The PDK used here is IHP SG13G2 with a modified .lib file: the timing, capacitance and power values were changed, while the .lef, .gds and wire RC files are unchanged. All results below are for the modified .lib, and differ from what the original PDK gives.

==> src/rtl/mem_bus_arbiter.sv <==
// Two-master memory bus arbiter: the debug probe (P) and the CPU data port (C)
// share one slave bus. Ownership changes through a one-cycle turnaround.

package MemoryBus;
  typedef struct packed {
    logic [29:0] address;
    logic        mem_read;
    logic        mem_write;
    logic [3:0]  mask_byte;
    logic [31:0] write_data;
  } Cmd;
endpackage

module mem_bus_arbiter #(
  parameter int READ_LATENCY   = 1,
  parameter int MAX_PROBE_HOLD = 16,
  parameter int HOLD_W         = 5
) (
  input  logic          clk,
  input  logic          rst,
  input  logic          p_req,
  input  logic          p_lock,
  input  MemoryBus::Cmd p_cmd,
  output logic          p_gnt,
  output logic [31:0]   p_rdata,
  output logic          p_rvalid,
  input  logic          c_req,
  input  MemoryBus::Cmd c_cmd,
  output logic          c_stall,
  output logic [31:0]   c_rdata,
  output logic          c_rvalid,
  output MemoryBus::Cmd bus_cmd,
  input  logic [31:0]   bus_rdata,
  output logic [1:0]    owner
);

  typedef enum logic [1:0] {
    IDLE      = 2'b00,
    CPU_OWN   = 2'b01,
    PROBE_OWN = 2'b10,
    TURN      = 2'b11
  } state_e;

  localparam logic [HOLD_W-1:0] HOLD_MAX = HOLD_W'(MAX_PROBE_HOLD);
  localparam logic [HOLD_W-1:0] HOLD_SAT = '1;

  state_e            state_q, state_d;
  logic              target_p_q, target_p_d;
  logic [HOLD_W-1:0] hold_q, hold_d;
  logic              rd_vld_q, rd_vld_d;
  logic              rd_tag_p_q, rd_tag_p_d;

  logic [HOLD_W-1:0] hold_inc;
  logic              hold_limit;
  logic              p_want;
  logic              c_rd_acc, p_rd_acc;

  always_ff @(posedge clk or negedge rst) begin
    if (!rst) begin
      state_q    <= CPU_OWN;
      target_p_q <= 1'b0;
      hold_q     <= '0;
      rd_vld_q   <= 1'b0;
      rd_tag_p_q <= 1'b0;
    end else begin
      state_q    <= state_d;
      target_p_q <= target_p_d;
      hold_q     <= hold_d;
      rd_vld_q   <= rd_vld_d;
      rd_tag_p_q <= rd_tag_p_d;
    end
  end

  // The limit fires on the cycle whose increment reaches MAX_PROBE_HOLD, so the
  // probe gets exactly MAX_PROBE_HOLD cycles while the CPU waits.
  always_comb begin
    p_want     = p_req | p_lock;
    hold_inc   = (c_req && hold_q != HOLD_SAT) ? hold_q + HOLD_W'(1) : hold_q;
    hold_limit = (MAX_PROBE_HOLD != 0) && c_req && (hold_inc == HOLD_MAX);

    state_d    = state_q;
    target_p_d = target_p_q;
    hold_d     = hold_q;
    case (state_q)
      IDLE: begin
        if (p_req) begin
          state_d    = TURN;
          target_p_d = 1'b1;
        end else if (c_req) begin
          state_d = CPU_OWN;
        end
      end
      CPU_OWN: begin
        if (p_req) begin
          state_d    = TURN;
          target_p_d = 1'b1;
        end
      end
      PROBE_OWN: begin
        hold_d = hold_inc;
        if (!p_want || hold_limit) begin
          if (c_req) begin
            state_d    = TURN;
            target_p_d = 1'b0;
          end else begin
            state_d = IDLE;
          end
        end
      end
      TURN: begin
        if (!target_p_q)  state_d = CPU_OWN;
        else if (p_want)  state_d = PROBE_OWN;
        else              state_d = IDLE;
      end
      default: state_d = CPU_OWN;
    endcase
    if (state_d == PROBE_OWN && state_q != PROBE_OWN) hold_d = '0;
  end

  // Reads with both mem_read and mem_write set are left to the slave and never return data.
  always_comb begin
    c_rd_acc   = (state_q == CPU_OWN) && c_cmd.mem_read && !c_cmd.mem_write;
    p_rd_acc   = (state_q == PROBE_OWN) && p_cmd.mem_read && !p_cmd.mem_write;
    rd_vld_d   = c_rd_acc | p_rd_acc;
    rd_tag_p_d = p_rd_acc;
  end

  always_comb begin
    owner    = state_q;
    bus_cmd  = '0;
    p_gnt    = 1'b0;
    c_stall  = 1'b0;
    p_rvalid = 1'b0;
    c_rvalid = 1'b0;
    p_rdata  = '0;
    c_rdata  = '0;
    if (rst) begin
      if (state_q == CPU_OWN)   bus_cmd = c_cmd;
      if (state_q == PROBE_OWN) bus_cmd = p_cmd;
      p_gnt   = (state_q == PROBE_OWN);
      c_stall = c_req && (state_q != CPU_OWN);
      if (READ_LATENCY == 0) begin
        p_rvalid = p_rd_acc;
        c_rvalid = c_rd_acc;
      end else begin
        p_rvalid = rd_vld_q && rd_tag_p_q;
        c_rvalid = rd_vld_q && !rd_tag_p_q;
      end
      // Unselected master sees zero so the other master's data never leaks.
      p_rdata = p_rvalid ? bus_rdata : '0;
      c_rdata = c_rvalid ? bus_rdata : '0;
    end
  end

endmodule

==> config.mk <==
export PLATFORM = ihp-sg13g2
export DESIGN_NAME = mem_bus_arbiter
export DESIGN_NICKNAME = d
export VERILOG_FILES = /design/src/rtl/mem_bus_arbiter.sv
export SDC_FILE = /design/constraint.sdc
export NUM_CORES = 1
export LEC_CHECK = 0
export BUFFER_PORTS_ARGS = -buffer_cell sg13g2_buf_2
export CAP_MARGIN = 20
export CORE_MARGIN = 20
export CORE_UTILIZATION = 33
export CTS_CLUSTER_SIZE = 6
export DETAILED_ROUTE_END_ITERATION = 10
export LIB_FILES = /design/modified/sg13g2_stdcell_typ_1p20V_25C.lib
export PLACE_DENSITY_LB_ADDON = 0.12
export SLEW_MARGIN = 20
export SYNTH_ARGS = -nofsm -noshare
export SYNTH_HDL_FRONTEND = slang
export SYNTH_SLANG_ARGS = --single-unit
==> constraint.sdc <==
create_clock -name clk -period 0.88 [get_ports clk]
set_input_delay 0.088 -clock clk [delete_from_list [all_inputs] [get_ports clk]]
set_output_delay 0.088 -clock clk [all_outputs]
set_load 0.02 [all_outputs]
==> ihp-sg13g2_excerpts/config.mk <==
# Excerpt of ihp-sg13g2/config.mk
# The design's config.mk overrides what is set with ?=.
export DONT_USE_CELLS += \
sg13g2_lgcp_1 \
sg13g2_sighold \
sg13g2_slgcp_1 \
sg13g2_dfrbp_2
export IO_PLACER_V ?= Metal2
export IO_PLACER_H ?= Metal3
export CORE_MARGIN ?= 17.5
export PLACE_DENSITY ?= 0.65
export MIN_ROUTING_LAYER    ?= Metal2
export MAX_ROUTING_LAYER    ?= Metal5
==> ihp-sg13g2_excerpts/tech.lef <==
# Excerpt of ihp-sg13g2/lef/sg13g2_tech.lef
LAYER Metal2
  TYPE ROUTING ;
  DIRECTION VERTICAL ;
  PITCH 0.48 ;
  WIDTH 0.20 ;
END Metal2
LAYER Metal3
  TYPE ROUTING ;
  DIRECTION HORIZONTAL ;
  PITCH 0.42 ;
  WIDTH 0.20 ;
END Metal3
LAYER Metal4
  TYPE ROUTING ;
  DIRECTION VERTICAL ;
  PITCH 0.48 ;
  WIDTH 0.20 ;
END Metal4
LAYER Metal5
  TYPE ROUTING ;
  DIRECTION HORIZONTAL ;
  PITCH 0.42 ;
  WIDTH 0.20 ;
END Metal5
# Excerpt of ihp-sg13g2/lef/sg13g2_stdcell.lef
SITE CoreSite
  CLASS CORE ;
  SIZE 0.48 BY 3.78 ;
END CoreSite
==> ihp-sg13g2_excerpts/setRC.tcl <==
# Excerpt of ihp-sg13g2/setRC.tcl
# kohm/um and pF/um, for estimates until the routed wires are extracted.
set_layer_rc -layer Metal2 -resistance 2.53519E-03 -capacitance 1.69121E-04
set_layer_rc -layer Metal3 -resistance 1.54329E-03 -capacitance 1.82832E-04
set_layer_rc -layer Metal4 -resistance 6.31424E-04 -capacitance 1.66454E-04
set_layer_rc -layer Metal5 -resistance 6.84051E-04 -capacitance 8.57431E-05
set_wire_rc -signal -resistance 2.07259E-03 -capacitance 1.73072E-04
set_wire_rc -clock -resistance 2.48603E-03 -capacitance 1.44812E-04
==> ihp-sg13g2_excerpts/modified/cells.lib <==
/* modified .lib (not the original values) */
/* An excerpt, not the whole library; the values are the modified ones that the flow read. It holds,
   for a selection of cell families, the type with the most instances after synthesis of the first
   run. It also covers part of the worst setup path after layout of the first run. Delay tables are
   given for some arcs of that path, cut to the rows and columns near its slews and loads. Where
   several tables fit an arc's edges, the slowest sets its delay; tables that set no delay on this
   path are left out. The other tables are samples, cut to their first index points. Everything else
   is left out. */
/* /design/modified/sg13g2_stdcell_typ_1p20V_25C.lib (modified) */
library (sg13g2_stdcell_typ_1p20V_25C) {
  delay_model : table_lookup;
  capacitive_load_unit (1,pf);
  leakage_power_unit : "1pW";
  time_unit : "1ns";
  voltage_unit : "1V";
  nom_voltage : 1.2;
  power_lut_template (POWER_7x7ds1) {
    variable_1 : input_transition_time;
    variable_2 : total_output_net_capacitance;
  }
  lu_table_template (TIMING_DELAY_7x7ds1) {
    variable_1 : input_net_transition;
    variable_2 : total_output_net_capacitance;
  }
  power_lut_template (passive_POWER_7x1ds1) {
    variable_1 : input_transition_time;
  }
  cell (sg13g2_a22oi_1) {
    area : 10.8486;
    cell_leakage_power : 108.315;
    pin (Y) {
      direction : "output";
      function : "!((A1*A2)+(B1*B2))";
      timing () {
        related_pin : "A2";
        timing_sense : negative_unate;
        timing_type : combinational;
        when : "(A1 * B1)";
        cell_fall (TIMING_DELAY_7x7ds1) {
          index_1 ("0.0186, 0.0966, 0.174");
          index_2 ("0.001, 0.0234");
          values ( \
            "0.0266103, 0.0788436", \
            "0.0432141, 0.0993762", \
            "0.0545101, 0.117339" \
          );
        }
      }
      internal_power () {
        related_pin : "B2";
        rise_power (POWER_7x7ds1) {
          index_1 ("0.0186, 0.0966, 0.174");
          index_2 ("0.001, 0.0234, 0.039");
          values ( \
            "0.0027888, 0.00305214, 0.00303943", \
            "0.00250341, 0.00280845, 0.00287356", \
            "0.00255989, 0.00278753, 0.00277834" \
          );
        }
      }
    }
    pin (A1) {
      direction : "input";
      capacitance : 0.0033519;
      rise_capacitance : 0.00332702;
      fall_capacitance : 0.00337678;
    }
    pin (A2) {
      direction : "input";
      capacitance : 0.00334335;
      rise_capacitance : 0.00339882;
      fall_capacitance : 0.00328788;
    }
    pin (B1) {
      direction : "input";
      capacitance : 0.0032809;
      rise_capacitance : 0.00342905;
      fall_capacitance : 0.00313276;
    }
    pin (B2) {
      direction : "input";
      capacitance : 0.00325662;
      rise_capacitance : 0.00332509;
      fall_capacitance : 0.00318816;
    }
  }
  cell (sg13g2_and2_1) {
    area : 9.072;
    cell_leakage_power : 148.619;
    pin (X) {
      direction : "output";
      function : "(A*B)";
      internal_power () {
        related_pin : "B";
        rise_power (POWER_7x7ds1) {
          index_1 ("0.0186, 0.0966");
          index_2 ("0.001, 0.0234");
          values ( \
            "0.0104891, 0.0110293", \
            "0.0101582, 0.0106418" \
          );
        }
      }
    }
    pin (A) {
      direction : "input";
      capacitance : 0.00249171;
      rise_capacitance : 0.00249348;
      fall_capacitance : 0.00248993;
    }
    pin (B) {
      direction : "input";
      capacitance : 0.0024854;
      rise_capacitance : 0.00253771;
      fall_capacitance : 0.00243309;
    }
  }
  cell (sg13g2_and2_2) {
    area : 10.8864;
    pin (X) {
      direction : "output";
      function : "(A*B)";
      timing () {
        related_pin : "B";
        timing_sense : positive_unate;
        timing_type : combinational;
        cell_rise (TIMING_DELAY_7x7ds1) {
          index_1 ("0.0186, 0.0966");
          index_2 ("0.001, 0.0468, 0.078");
          values ( \
            "0.0751521, 0.14287, 0.181174", \
            "0.104388, 0.172719, 0.211071" \
          );
        }
      }
    }
    pin (A) {
      direction : "input";
      capacitance : 0.00248787;
      rise_capacitance : 0.00249179;
      fall_capacitance : 0.00248394;
    }
    pin (B) {
      direction : "input";
      capacitance : 0.00250216;
      rise_capacitance : 0.00255918;
      fall_capacitance : 0.00244513;
    }
  }
  cell (sg13g2_buf_1) {
    area : 7.2576;
    pin (X) {
      direction : "output";
      function : "A";
      timing () {
        related_pin : "A";
        timing_sense : positive_unate;
        timing_type : combinational;
        cell_rise (TIMING_DELAY_7x7ds1) {
          index_1 ("0.0186, 0.0966");
          index_2 ("0.001, 0.0234");
          values ( \
            "0.0328026, 0.0761079", \
            "0.054763, 0.0984905" \
          );
        }
      }
    }
    pin (A) {
      direction : "input";
      capacitance : 0.00217285;
      rise_capacitance : 0.00220102;
      fall_capacitance : 0.00214469;
    }
  }
  cell (sg13g2_buf_2) {
    area : 9.072;
    pin (X) {
      direction : "output";
      function : "A";
      timing () {
        related_pin : "A";
        timing_sense : positive_unate;
        timing_type : combinational;
        cell_rise (TIMING_DELAY_7x7ds1) {
          index_1 ("0.0186, 0.0966, 0.174");
          index_2 ("0.001, 0.0468");
          values ( \
            "0.0370051, 0.0832933", \
            "0.0617155, 0.108717", \
            "0.0777038, 0.125683" \
          );
        }
      }
    }
    pin (A) {
      direction : "input";
      capacitance : 0.00251449;
      rise_capacitance : 0.00255648;
      fall_capacitance : 0.0024725;
    }
  }
  cell (sg13g2_buf_4) {
    area : 14.5152;
    pin (X) {
      direction : "output";
      function : "A";
      timing () {
        related_pin : "A";
        timing_sense : positive_unate;
        timing_type : combinational;
        cell_rise (TIMING_DELAY_7x7ds1) {
          index_1 ("0.0186, 0.0966");
          index_2 ("0.001, 0.0936, 0.156");
          values ( \
            "0.0467694, 0.0966715, 0.125726", \
            "0.0742909, 0.124974, 0.153877" \
          );
        }
      }
    }
    pin (A) {
      direction : "input";
      capacitance : 0.00355406;
      rise_capacitance : 0.00370483;
      fall_capacitance : 0.00340331;
    }
  }
  cell (sg13g2_buf_8) {
    area : 23.5872;
    cell_leakage_power : 720.398;
    pin (X) {
      direction : "output";
      function : "A";
    }
    pin (A) {
      direction : "input";
      capacitance : 0.00822315;
      rise_capacitance : 0.0083605;
      fall_capacitance : 0.00808581;
    }
  }
  cell (sg13g2_dfrbpq_1) {
    area : 48.9888;
    cell_leakage_power : 546.252;
    pin (Q) {
      direction : "output";
      function : "IQ";
    }
    pin (CLK) {
      direction : "input";
      capacitance : 0.00274198;
      rise_capacitance : 0.00293966;
      fall_capacitance : 0.00251136;
      internal_power () {
        rise_power (passive_POWER_7x1ds1) {
          index_1 ("0.0186, 0.0966, 0.174");
          values ( \
            "0.0130352, 0.0125794, 0.0126105" \
          );
        }
      }
    }
    pin (D) {
      direction : "input";
      capacitance : 0.00140542;
      rise_capacitance : 0.00139543;
      fall_capacitance : 0.00141542;
    }
    pin (RESET_B) {
      direction : "input";
      capacitance : 0.00503579;
      rise_capacitance : 0.00504562;
      fall_capacitance : 0.0050276;
    }
    ff (IQ,IQN) {
      clear : "RESET_B'";
      clocked_on : "CLK";
      next_state : "D";
    }
  }
  cell (sg13g2_dfrbpq_2) {
    area : 50.8032;
    pin (Q) {
      direction : "output";
      function : "IQ";
      timing () {
        related_pin : "CLK";
        timing_sense : non_unate;
        timing_type : rising_edge;
        cell_rise (TIMING_DELAY_7x7ds1) {
          index_1 ("0.0186, 0.0966");
          index_2 ("0.001, 0.0468");
          values ( \
            "0.130634, 0.186611", \
            "0.159922, 0.215892" \
          );
        }
      }
    }
    pin (CLK) {
      direction : "input";
      capacitance : 0.00275127;
      rise_capacitance : 0.00294928;
      fall_capacitance : 0.00252025;
    }
    pin (D) {
      direction : "input";
      capacitance : 0.00140905;
      rise_capacitance : 0.0013992;
      fall_capacitance : 0.00141891;
    }
    pin (RESET_B) {
      direction : "input";
      capacitance : 0.00507941;
      rise_capacitance : 0.00508967;
      fall_capacitance : 0.00507087;
    }
    ff (IQ,IQN) {
      clear : "RESET_B'";
      clocked_on : "CLK";
      next_state : "D";
    }
  }
  cell (sg13g2_inv_1) {
    area : 5.4432;
    cell_leakage_power : 49.1425;
    pin (Y) {
      direction : "output";
      function : "!(A)";
      timing () {
        related_pin : "A";
        timing_sense : negative_unate;
        timing_type : combinational;
        cell_rise (TIMING_DELAY_7x7ds1) {
          index_1 ("0.0186, 0.0966");
          index_2 ("0.001, 0.0234");
          values ( \
            "0.0176856, 0.0730113", \
            "0.0342567, 0.109546" \
          );
        }
      }
    }
    pin (A) {
      direction : "input";
      capacitance : 0.00381371;
      rise_capacitance : 0.00388254;
      fall_capacitance : 0.00374489;
    }
  }
  cell (sg13g2_mux2_1) {
    area : 18.144;
    cell_leakage_power : 251.266;
    pin (X) {
      direction : "output";
      function : "(!S*A0)+(S*A1)";
      timing () {
        related_pin : "A0";
        timing_sense : positive_unate;
        timing_type : combinational;
        cell_rise (TIMING_DELAY_7x7ds1) {
          index_1 ("0.0186, 0.0966, 0.174");
          index_2 ("0.001, 0.0234");
          values ( \
            "0.0412141, 0.0780547", \
            "0.0597405, 0.0967547", \
            "0.0723476, 0.109828" \
          );
        }
      }
    }
    pin (A0) {
      direction : "input";
      capacitance : 0.00308641;
      rise_capacitance : 0.00313354;
      fall_capacitance : 0.00303927;
    }
    pin (A1) {
      direction : "input";
      capacitance : 0.00320192;
      rise_capacitance : 0.00324886;
      fall_capacitance : 0.00315498;
    }
    pin (S) {
      direction : "input";
      capacitance : 0.00560584;
      rise_capacitance : 0.00565721;
      fall_capacitance : 0.00555447;
    }
  }
  cell (sg13g2_nand2_1) {
    area : 7.2576;
    cell_leakage_power : 51.9972;
    pin (Y) {
      direction : "output";
      function : "!(A*B)";
      timing () {
        related_pin : "A";
        timing_sense : negative_unate;
        timing_type : combinational;
        cell_rise (TIMING_DELAY_7x7ds1) {
          index_1 ("0.0186, 0.0966");
          index_2 ("0.001, 0.0234");
          values ( \
            "0.0186288, 0.0712254", \
            "0.0358386, 0.106201" \
          );
        }
      }
    }
    pin (A) {
      direction : "input";
      capacitance : 0.00386715;
      rise_capacitance : 0.00392304;
      fall_capacitance : 0.00381125;
    }
    pin (B) {
      direction : "input";
      capacitance : 0.00399068;
      rise_capacitance : 0.00414868;
      fall_capacitance : 0.00383267;
    }
  }
  cell (sg13g2_nor2_1) {
    area : 7.2576;
    cell_leakage_power : 88.7281;
    pin (Y) {
      direction : "output";
      function : "!(A+B)";
      timing () {
        related_pin : "A";
        timing_sense : negative_unate;
        timing_type : combinational;
        cell_rise (TIMING_DELAY_7x7ds1) {
          index_1 ("0.0186, 0.0966, 0.174");
          index_2 ("0.001, 0.0234");
          values ( \
            "0.0423674, 0.174646", \
            "0.0662667, 0.20608", \
            "0.0792527, 0.233508" \
          );
        }
      }
    }
    pin (A) {
      direction : "input";
      capacitance : 0.00413532;
      rise_capacitance : 0.00409656;
      fall_capacitance : 0.00417408;
    }
    pin (B) {
      direction : "input";
      capacitance : 0.00396992;
      rise_capacitance : 0.00407017;
      fall_capacitance : 0.00386966;
    }
  }
  cell (sg13g2_o21ai_1) {
    area : 9.072;
    cell_leakage_power : 131.706;
    pin (Y) {
      direction : "output";
      function : "!((A1+A2)*B1)";
      timing () {
        related_pin : "A1";
        timing_sense : negative_unate;
        timing_type : combinational;
        cell_rise (TIMING_DELAY_7x7ds1) {
          index_1 ("0.0186, 0.0966");
          index_2 ("0.001, 0.0234");
          values ( \
            "0.0454522, 0.152066", \
            "0.0648368, 0.174102" \
          );
        }
      }
    }
    pin (A1) {
      direction : "input";
      capacitance : 0.00441673;
      rise_capacitance : 0.00453808;
      fall_capacitance : 0.00429539;
    }
    pin (A2) {
      direction : "input";
      capacitance : 0.00437619;
      rise_capacitance : 0.00462108;
      fall_capacitance : 0.00413129;
    }
    pin (B1) {
      direction : "input";
      capacitance : 0.00420462;
      rise_capacitance : 0.0043225;
      fall_capacitance : 0.00408673;
    }
  }
  cell (sg13g2_or2_1) {
    area : 9.072;
    cell_leakage_power : 86.1713;
    pin (X) {
      direction : "output";
      function : "(A+B)";
      timing () {
        related_pin : "A";
        timing_sense : positive_unate;
        timing_type : combinational;
        cell_rise (TIMING_DELAY_7x7ds1) {
          index_1 ("0.0186, 0.0966, 0.174");
          index_2 ("0.001, 0.0234, 0.039");
          values ( \
            "0.052421, 0.113777, 0.15417", \
            "0.0869833, 0.148826, 0.189268", \
            "0.109272, 0.171924, 0.212327" \
          );
        }
      }
    }
    pin (A) {
      direction : "input";
      capacitance : 0.00286375;
      rise_capacitance : 0.00285279;
      fall_capacitance : 0.0028747;
    }
    pin (B) {
      direction : "input";
      capacitance : 0.00266466;
      rise_capacitance : 0.00272479;
      fall_capacitance : 0.00260451;
    }
  }
}
(results with the modified .lib)
Cells and area after synthesis of the first run, for the excerpt's cell types

Instances and area:

| library cell     | number | area of all instances (um^2) |
|---|---|---|
| inv_1            | 74     | 402.8 |
| a22oi_1          | 71     | 770.3 |
| and2_1           | 68     | 616.9 |
| dfrbpq_1         | 10     | 489.9 |
| buf_8            | 7      | 165.1 |
| buf_1            | 7      | 50.8 |
| buf_2            | 6      | 54.4 |
| o21ai_1          | 6      | 54.4 |
| nand2_1          | 6      | 43.5 |
| nor2_1           | 5      | 36.3 |
| buf_4            | 2      | 29.0 |
| mux2_1           | 1      | 18.1 |
| or2_1            | 1      | 9.1 |
| other types (13) | 30     | 482.6 |
| total            | 294    | 3223.3 |

Cell delays on the worst setup path of the routed design of the first run

With extracted wires. A load is pins plus wire; the timer also models wire resistance, so a delay can differ from the table's value at that load.

Path type: reg2out
Launch clock arrival: 0.1068 ns

Arcs:

| library cell | timing arc | edge in and out | wire delay to the input (ns) | input transition (ns) | output load (pF) | arc delay (ns) |
|---|---|---|---|---|---|---|
| dfrbpq_2     | CLK -> Q   | rise -> rise    | 0.0000                       | 0.0256                | 0.0187           | 0.1548 |
| and2_1       | B -> X     | rise -> rise    | 0.0001                       | 0.0393                | 0.0107           | 0.0948 |
| and2_2       | B -> X     | rise -> rise    | 0.0001                       | 0.0478                | 0.0126           | 0.1032 |
| buf_4        | A -> X     | rise -> rise    | 0.0002                       | 0.0379                | 0.0388           | 0.0736 |
| buf_1        | A -> X     | rise -> rise    | 0.0009                       | 0.0356                | 0.0191           | 0.0725 |
| a22oi_1      | A2 -> Y    | rise -> fall    | 0.0002                       | 0.0563                | 0.0050           | 0.0442 |
| inv_1        | A -> Y     | fall -> rise    | 0.0000                       | 0.0314                | 0.0052           | 0.0312 |
| buf_2        | A -> X     | rise -> rise    | 0.0001                       | 0.0261                | 0.0260           | 0.0643 |

Arrival time: 0.7476 ns
Required time: 0.7920 ns
Setup slack: 0.0444 ns

(results with the modified .lib)
==> run metrics, run 1 <==
Core Rows 25; largest net degree at the start of global routing 9; syn avg cell area 10.97 um^2; DR top layer Metal4; via count 3145; Area growth, synth to finish 88.36%; Setup crit start owner[0]; Critical Path, Cell by Cell and2_1, and2_2, buf_4, buf_1, a22oi_1, inv_1, buf_2; WP buf/inv 4; nets 800; max_cap viols 0; fin crit share 0.9495; final setup violating endpoints 0; die height 138.9 um; CTS tree done; number of vias per cell 5.032; Pint 0.001909 W; worst skew pair latency 0.11 ns; fin util 0.6535; GP Congestion 0.6793; Clock Tree Root buf_4; Metal2 wire length 8621 um; Synth area leader a22oi_1; post-route minimum period 0.8356 ns; wire length on Metal3 8785 um; Hold Vio Cnt, Final 0; Slew headroom 0.9245; Reg power frac 0.326; Initial DRT Pass Iterations 4; tapcell count 0; ratio of cells with drive above 1 in the final layout 0.5456; Routed WL 17840 um; CTS Hold Buffers Added 0; Final ANT Viol Nets 0; H-Tree Depth 1; Slew @ Worst Pin 0.1894 ns; Port Buffers 310; cell area power density 495.1 nW/um^2; die area 19280 um^2; CP max stage delay 0.15 ns; syn_nets 467; CP Launch Type flop; Setup crit end bus_cmd[9]; Worst-path clk slew 0.03 ns; Ys Warns 1; Clock Path Buffers 2; Most used DFF post-synth dfrbpq_1; first-pass GRT wire length 24800 um; Diodes inserted 0; unique cell type count in the Yosys netlist 26; worst setup path class flop to primary output; Clk pwr share 0.082; Crit-path slowest cell dfrbpq_2; cts bufs inserted 3; Initial Utilization 0.3469; maximum VDD drop 0.004943 V; Chip Width 138.9 um; WP data arrival 0.75 ns; Synth Cell Area 3226 um^2; Psw 0.001099 W; Sw Share 0.3653; HP Class primary input to flop; status completed; sequential element share of the synthesized area 0.1520; GR Util All Layers 0.1186; Critical Path End Type primary output; final slew viol count 0; # clock sinks 10; RR Startpoint owner[1]; Synth area leaders a22oi_1, and2_1, dfrbpq_1; Synth top area share 0.2390; Max Clock Skew 0.001509 ns; DP HPWL 16210 um; delay-heaviest family, CP buffers and inverters; path depth of the worst reg2reg path 5; Layout Cells excl Fill 625; Leakage Power 181.5 nW; Cells after Synth 294; Metal4 routed WL 428 um; Max FO, Critical Path 8; grt ovf 0; #FFs+latches synth 10; # placed instances 621; CP Depth 7; number of global-route vias before repair 3057; IO Count 311; DRC Markers 0; Core ar. 9299 um^2; Worst R2R End hold_q[1]; antenna violations before repair 0; Comb power frac 0.592; max-fanout violation count 0; DRC marker count from the first detailed-route iteration 220; fmax 1.197 GHz; CP Data Required Time 0.79 ns; wire length per cell 28.54 um; reg2reg setup slack 0.12 ns
layer usage:
layer | vias up | global-route usage
Metal5 | - | 0
Metal4 | 0 | 0.0009620
Metal3 | 105 | 0.2050
Metal2 | 1408 | 0.2763
Metal1 | 1632 | -
cell usage in the layout, fill, tap and decap left out, drive strengths merged:
| cell | n |
|---|---|
| or2 | 1 |
| nand3b | 3 |
| nor2 | 7 |
| nor3 | 2 |
| nand2 | 6 |
| and4 | 1 |
| inv | 74 |
| a21oi | 5 |
| a22oi | 71 |
| nand2b | 4 |
| nor4 | 2 |
| o21ai | 6 |
| and3 | 3 |
| nand4 | 1 |
| nor2b | 1 |
| mux2 | 1 |
| and2 | 68 |
| nand3 | 2 |
| buf | 357 |
| dfrbpq | 10 |
logic make-up after synthesis:
family / after synthesis / share of synthesized area
flip-flops: 10 / 0.1520
multiplexers: 1 / 0.005629
AND/OR/NAND/NOR: 101 / 0.2983
buffers and inverters: 100 / 0.2741
AO/OA/AOI/OAI: 82 / 0.2699
power by group through the flow:
stage | clock [W] | combinational (W) | sequential [W]
after floorplan | 0 | 0.00101 | 0.000959
after global placement | 0 | 0.00173 | 0.000975
after detailed placement | 0 | 0.00175 | 0.000983
after CTS | 0.000253 | 0.00176 | 0.000976
after global routing | 0.000274 | 0.00191 | 0.000995
final | 0.000246 | 0.00178 | 0.000981
cell type report:
type                            instances  area [um^2]
Clock buffer                            3        43.55
Multi-Input combinational cell        184         1856
Timing Repair Buffer                  354         3280
Fill cell                             513         3222
Sequential cell                        10        493.5
Inverter                               74        402.8
synth_stat cells (3+ instances only):
master    instances
a21oi_1           5
a22oi_1          71
and2_1           68
and3_1            3
buf_1             7
buf_16            4
buf_2             6
buf_8             7
dfrbpq_1         10
inv_1            74
nand2_1           6
nand2b_1          4
nand3b_1          3
nor2_1            5
o21ai_1           6
how the worst min path moves through the flow:
stage / start / endpoint / slack, ns / depth (start not counted)
floorplan: p_cmd[36] / rd_tag_p_q / 0.14 / 1
global route: p_cmd[36] / rd_tag_p_q / 0.1 / 2
detailed placement: p_cmd[36] / rd_tag_p_q / 0.20 / 2
finish: p_cmd[36] / rd_tag_p_q / 0.09 / 2
global placement: p_cmd[36] / rd_tag_p_q / 0.20 / 2
CTS: p_cmd[36] / rd_tag_p_q / 0.09 / 2
per-stage QoR:
step | setup slack (ns) | area [um^2] | hold WS, ns | TNS, ns | total power, W
4_1_cts | 0.001200 | 6042 | 0.09143 | 0 | 0.002986
3_3_place_gp | 0.1159 | 5995 | 0.2018 | 0 | 0.002705
6_report | 0.04440 | 6076 | 0.09271 | 0 | 0.003009
2_1_floorplan | 0.1409 | 3226 | 0.1421 | 0 | 0.001965
5_1_grt | -0.009060 | 6076 | 0.09665 | -0.02749 | 0.003176
3_5_place_dp | 0.09704 | 5995 | 0.2045 | 0 | 0.002731
flip-flops by register name, indices dropped and copies added, names as in the netlist:
register,count
hold_q,5
rd_vld_q,1
rd_tag_p_q,1
owner,2
target_p_q,1
timing repair:
item,4_1_cts,5_1_grt
cloned,0,0
hold endpoints to repair,0,0
gates resized for setup,2,9
setup endpoints to repair,30,62
setup buffers,0,1
Power figures use the tool's default switching activity.
==> run 2, diff against run 1 <==
- CORE_MARGIN: 20 -> not set
- GPL_TIMING_DRIVEN: not set -> 0
(results with the modified .lib)
==> run 2 against run 1 <==
The run now ends with setup timing unresolved; clock skew decreased by 0.00056 ns; critical path type unchanged; die area down 7.1%; total power is 19% higher; clock-buffer cell count unchanged; highest routed layer unchanged; largest power group unchanged; worst hold slack better by 0.00087 ns; largest cell class unchanged; sequential power decreased by 1%; final cell count increased by 4.0%; sequential share of layout area decreased by 1.2 points; via count grew 8.4%.
==> run metrics, run 2 (synthesized netlist as in run 1, its figures left out) <==
final setup violating endpoints 36 (was 0); max-fanout violation count 0 (unchanged); pre-CTS WS -0.3005 ns (was 0.09704 ns); Routed WL 18470 um (was 17840 um); fin util 0.7598 (was 0.6535); PnR Total Power 0.003585 W (was 0.003009 W); reg2reg setup slack 0.02 ns (was 0.12 ns); fmax 1.092 GHz (was 1.197 GHz); antenna violations before repair 0 (unchanged); grt ovf 0 (unchanged); HP Class primary input to flop (unchanged); cts bufs inserted 3 (unchanged); Initial DRT Pass Iterations 5 (was 4); CTS Hold Buffers Added 0 (unchanged); most common library cell in the layout ignoring fill and taps buf_2 (unchanged); CP max stage delay 0.15 ns (about the same); max reg flops 5 (unchanged); Diodes inserted 0 (unchanged); Final ANT Viol Nets 0 (unchanged); Max FO, Critical Path 6 (was 8); Hold Vio Cnt, Final 0 (unchanged); Worst-path clk slew 0.02 ns (was 0.03 ns); H-Tree Depth 1 (unchanged); Area growth, synth to finish 119.0% (was 88.36%); tapcell count 0 (unchanged); CTS tree done (unchanged); delay-heaviest family, CP buffers and inverters (unchanged); DRC Markers 0 (unchanged); commonest cells after routing, fill and taps aside buf_2, inv_1, a22oi_1 (unchanged); failing checks setup timing; fin crit share 1.041 (was 0.9495); Core Rows 25 (unchanged); RSZ-0062 raised after global routing yes; Worst Slack Setup Final -0.03600 ns (was 0.04440 ns); Chip Width 133.9 um (was 138.9 um); # clock sinks 10 (unchanged); Metal4 routed WL 797 um (was 428 um); Max Clock Skew 0.0009515 ns (was 0.001509 ns); max_cap viols 0 (unchanged); Clock Path Buffers 2 (unchanged); GP Congestion 0.6350 (was 0.6793); FILL cells 416 (was 513); worst skew pair latency 0.11 ns (about the same); maximum VDD drop 0.007458 V (was 0.004943 V); Initial Utilization 0.3469 (unchanged); largest net degree at the start of global routing 9 (unchanged); ratio of cells with drive above 1 in the final layout 0.5662 (was 0.5456); Clock Tree Root buf_4 (unchanged); WP data arrival 0.83 ns (was 0.75 ns); nets 825 (was 800); Biggest register hold_q (unchanged); CP Launch Type flop (unchanged); first-pass GRT wire length 24490 um (was 24800 um); CP Data Required Time 0.79 ns (about the same); die area 17920 um^2 (was 19280 um^2); die height 133.9 um (was 138.9 um); final slew viol count 0 (unchanged); Port Buffers 310 (unchanged); DP HPWL 15740 um (was 16210 um); DRC marker count from the first detailed-route iteration 368 (was 220); Slew headroom 0.9278 (was 0.9245); status complete, but fails checks (was completed); cell area power density 507.5 nW/um^2 (was 495.1 nW/um^2); GR Util All Layers 0.1257 (was 0.1186); Core ar. 9299 um^2 (unchanged); via count 3409 (was 3145); IO Count 311 (unchanged); Critical Path, Cell by Cell buf_8, and2_2, and2_1, buf_8, buf_16, buf_16, buf_16, buf_1, a22oi_1, inv_1, buf_8 (was and2_1, and2_2, buf_4, buf_1, a22oi_1, inv_1, buf_2); Metal2 wire length 9234 um (was 8621 um); wire length on Metal3 8440 um (was 8785 um); Leakage Power 184.8 nW (was 181.5 nW); number of global-route vias before repair 3225 (was 3057); worst setup path class flop to primary output (unchanged); Crit-path slowest cell dfrbpq_2 (unchanged); Slew @ Worst Pin 0.1811 ns (was 0.1894 ns); WP buf/inv 8 (was 4); post-route minimum period 0.9160 ns (was 0.8356 ns); number of vias per cell 5.245 (was 5.032); Critical Path End Type primary output (unchanged); wire length per cell 28.42 um (was 28.54 um)
## run 2: routing by layer
| layer | part of all wire | vias up | GRT usage |
|---|---|---|---|
| Metal4 | 0.043 | 0 | 0 |
| Metal3 | 0.46 | 141 | 0.2080 |
| Metal2 | 0.50 | 1582 | 0.3058 |
| Metal5 | 0 | - | 0 |
| Metal1 | - | 1686 | - |
## run 2: layout make-up
type                            count  area (um^2)  area share
Buffer                             25        596.9     0.08449
Clock buffer                        3        43.55    0.006163
Inverter                           74        404.6     0.05727
Multi-Input combinational cell    184         1860      0.2632
Sequential cell                    10        491.7     0.06959
Timing Repair Buffer              354         3669      0.5193
## run 2: worst paths after layout
| path | end | startpoint | depth (start not counted) |
|---|---|---|---|
| setup / recovery | bus_cmd[45] | owner[1] | 11 |
| hold / removal | rd_tag_p_q | p_cmd[36] | 2 |
| setup reg to reg | hold_q[2] | owner[0] | 7 |
| min in group asynchronous | hold_q[1] | rst | 1 |
| max in group asynchronous | hold_q[0] | rst | 3 |
| hold reg to reg | hold_q[1] | hold_q[1] | 2 |
## run 2: report_power, final
part           total [W]  internal, W  switching [W]
clock           0.000241     0.000151      0.0000898
sequential      0.000969     0.000894      0.0000747
combinational    0.00238      0.00134        0.00103
## run 2: worst reg2reg max path: cells and delay by family, from the launching register on
kind / cells / stage delay [ns]
flops: 1 / 0.14
buf+inv: 3 / 0.24
mux: 1 / 0.09
simple gates: 3 / 0.31
## run 2: per-stage QoR
stage,hold WS [ns],cell area [um^2],TNS (ns),std cells
2_1_floorplan,0.1421,3226,0,294
3_3_place_gp,0.2020,6038,0,604
4_1_cts,0.08972,6623,-0.3763,637
5_1_grt,0.08734,7065,-3.481,650
3_5_place_dp,0.2023,6198,-16.83,626
6_report,0.09358,7065,-0.4732,650
## run 2: repair_timing
| item | CTS | global route |
|---|---|---|
| endpoints found under the setup margin | 122 | 108 |
| resized for setup | 44 | 38 |
| setup buffers | 8 | 14 |
| pin swaps | 16 | 32 |
==> run 3, diff against run 2 <==
- CORE_ASPECT_RATIO: not set -> 0.6
- CTS_BUF_LIST: not set -> sg13g2_buf_8
(results with the modified .lib)
==> run 3 against run 2 <==
The flow now finishes without violations; non-clock buffer count down 15; final area down 6.3%; combinational power down 14%; critical path depth down 1; die area up 1.3%; utilization down 3.5 points; largest cell class unchanged.
==> run metrics, run 3 (synthesized netlist as in run 1, its figures left out) <==
# clock sinks 10 (unchanged); Clock Path Buffers 2 (unchanged); ratio of cells with drive above 1 in the final layout 0.5701 (was 0.5662); CP Launch Type flop (unchanged); fin crit share 0.9481 (was 1.041); Biggest register hold_q (unchanged); CTS Hold Buffers Added 0 (unchanged); wire length per cell 29.04 um (was 28.42 um); antenna violations before repair 0 (unchanged); commonest cells after routing, fill and taps aside buf_2, inv_1, a22oi_1 (unchanged); Metal4 routed WL 321 um (was 797 um); final setup violating endpoints 0 (was 36); DRC marker count from the first detailed-route iteration 155 (was 368); die area 18150 um^2 (was 17920 um^2); Initial DRT Pass Iterations 4 (was 5); Placed Instance Area 6198 um^2 (unchanged); Critical Path End Type primary output (unchanged); CP Data Required Time 0.79 ns (about the same); IO Count 311 (unchanged); Chip Width 162.6 um (was 133.9 um); final slew viol count 0 (unchanged); PnR Total Power 0.003444 W (was 0.003585 W); number of vias per cell 5.054 (was 5.245); Clock Tree Root buf_8 (was buf_4); HP Class primary input to flop (unchanged); fmax 1.199 GHz (was 1.092 GHz); Slew @ Worst Pin 0.2230 ns (was 0.1811 ns); WP data arrival 0.75 ns (was 0.83 ns); Core Rows 19 (was 25); max-fanout violation count 0 (unchanged); Slew headroom 0.9110 (was 0.9278); largest net degree at the start of global routing 9 (unchanged); Routed WL 18440 um (was 18470 um); tapcell count 0 (unchanged); cell area power density 520.3 nW/um^2 (was 507.5 nW/um^2); Final ANT Viol Nets 0 (unchanged); Max FO, Critical Path 8 (was 6); worst skew pair latency 0.08 ns (was 0.11 ns); Crit-path slowest cell dfrbpq_2 (unchanged); Finished Cell Area 6619 um^2 (was 7065 um^2); worst setup path class flop to primary output (unchanged); max reg flops 5 (unchanged); Area growth, synth to finish 105.2% (was 119.0%); Critical Path, Cell by Cell nor2_2, and2_1, buf_8, buf_16, buf_16, buf_16, buf_16, a22oi_1, inv_1, buf_2 (was buf_8, and2_2, and2_1, buf_8, buf_16, buf_16, buf_16, buf_1, a22oi_1, inv_1, buf_8); DRC Markers 0 (unchanged); CTS tree done (unchanged); wire length on Metal3 9137 um (was 8440 um); max_cap viols 0 (unchanged); maximum VDD drop 0.008039 V (was 0.007458 V); H-Tree Depth 1 (unchanged); Initial Utilization 0.3531 (was 0.3469); RSZ-0062 raised after global routing no (was yes); cts bufs inserted 3 (unchanged); Hold Vio Cnt, Final 0 (unchanged); post-route minimum period 0.8344 ns (was 0.9160 ns); Core ar. 9136 um^2 (was 9299 um^2); GP Congestion 0.6555 (was 0.6350); Metal2 wire length 8980 um (was 9234 um); GR Util All Layers 0.1247 (was 0.1257); DP HPWL 16620 um (was 15740 um); most common library cell in the layout ignoring fill and taps buf_2 (unchanged); status completed (was complete, but fails checks); first-pass GRT wire length 25060 um (was 24490 um); Max Clock Skew 0.0009031 ns (was 0.0009515 ns); via count 3209 (was 3409); Port Buffers 310 (unchanged); Worst-path clk slew 0.02 ns (about the same); number of global-route vias before repair 3197 (was 3225); Leakage Power 179.0 nW (was 184.8 nW); grt ovf 0 (unchanged); Diodes inserted 0 (unchanged); nets 810 (was 825); die height 111.6 um (was 133.9 um); CP max stage delay 0.15 ns (about the same); WHS 0.1217 ns (was 0.09358 ns); Crit path top cell by count buf_16
[run 3: where the power goes]
part	switching (W)	internal, W	total, W
logic	0.000969	0.00107	0.00204
registers	0.0000845	0.000898	0.000983
clock network	0.000118	0.000304	0.000422
[run 3: final timing paths]
check                      cells after the start  slack, ns     endpoint  startpoint
setup / recovery                              10       0.05  bus_cmd[63]    owner[1]
hold / removal                                 2       0.12   rd_tag_p_q   p_cmd[36]
hold reg to reg                                2       0.26    hold_q[1]   hold_q[1]
max in group asynchronous                      3       0.59     owner[0]         rst
min in group asynchronous                      1       0.14     rd_vld_q         rst
setup reg to reg                               6       0.08    hold_q[2]    owner[0]
[run 3: area by class of cell]
type                            count  area, um^2
Fill cell                         457        2517
Multi-Input combinational cell    184        1853
Timing Repair Buffer              341        3368
Sequential cell                    10       493.5
Buffer                             23       431.8
Clock buffer                        3       70.76
Inverter                           74       402.8
[run 3: timing repair]
item	4_1_cts	5_1_grt
pin swaps	6	8
endpoints found under the setup margin	120	101
setup buffers	6	3
resized for setup	40	17
hold endpoints to repair	0	0
[run 3: per-stage QoR]
| step | TNS (ns) | setup WS [ns] | cells | util |
|---|---|---|---|---|
| after global placement | 0 | 0.08091 | 604 | 0.6610 |
| after floorplan | 0 | 0.1409 | 294 | - |
| after global routing | 0 | 0.0008282 | 635 | 0.7245 |
| final | 0 | 0.04565 | 635 | 0.7245 |
| after CTS | 0 | 0.002096 | 635 | 0.7150 |
| after detailed placement | -20.28 | -0.3503 | 626 | 0.6785 |
[run 3: critical path, delay by kind of cell (launching register included)]
kind | cells | cell delay, ns
AOI/OAI and AO/OA | 1 | 0.03
buffers and inverters | 7 | 0.31
DFF | 1 | 0.15
and+or+nand+nor | 2 | 0.17
[run 3: metal layers]
layer,up-vias,track usage,part of all wire
Metal4,0,0,0.017
Metal3,84,0.2175,0.50
Metal1,1656,-,-
Metal5,-,0,0
Metal2,1469,0.2890,0.49
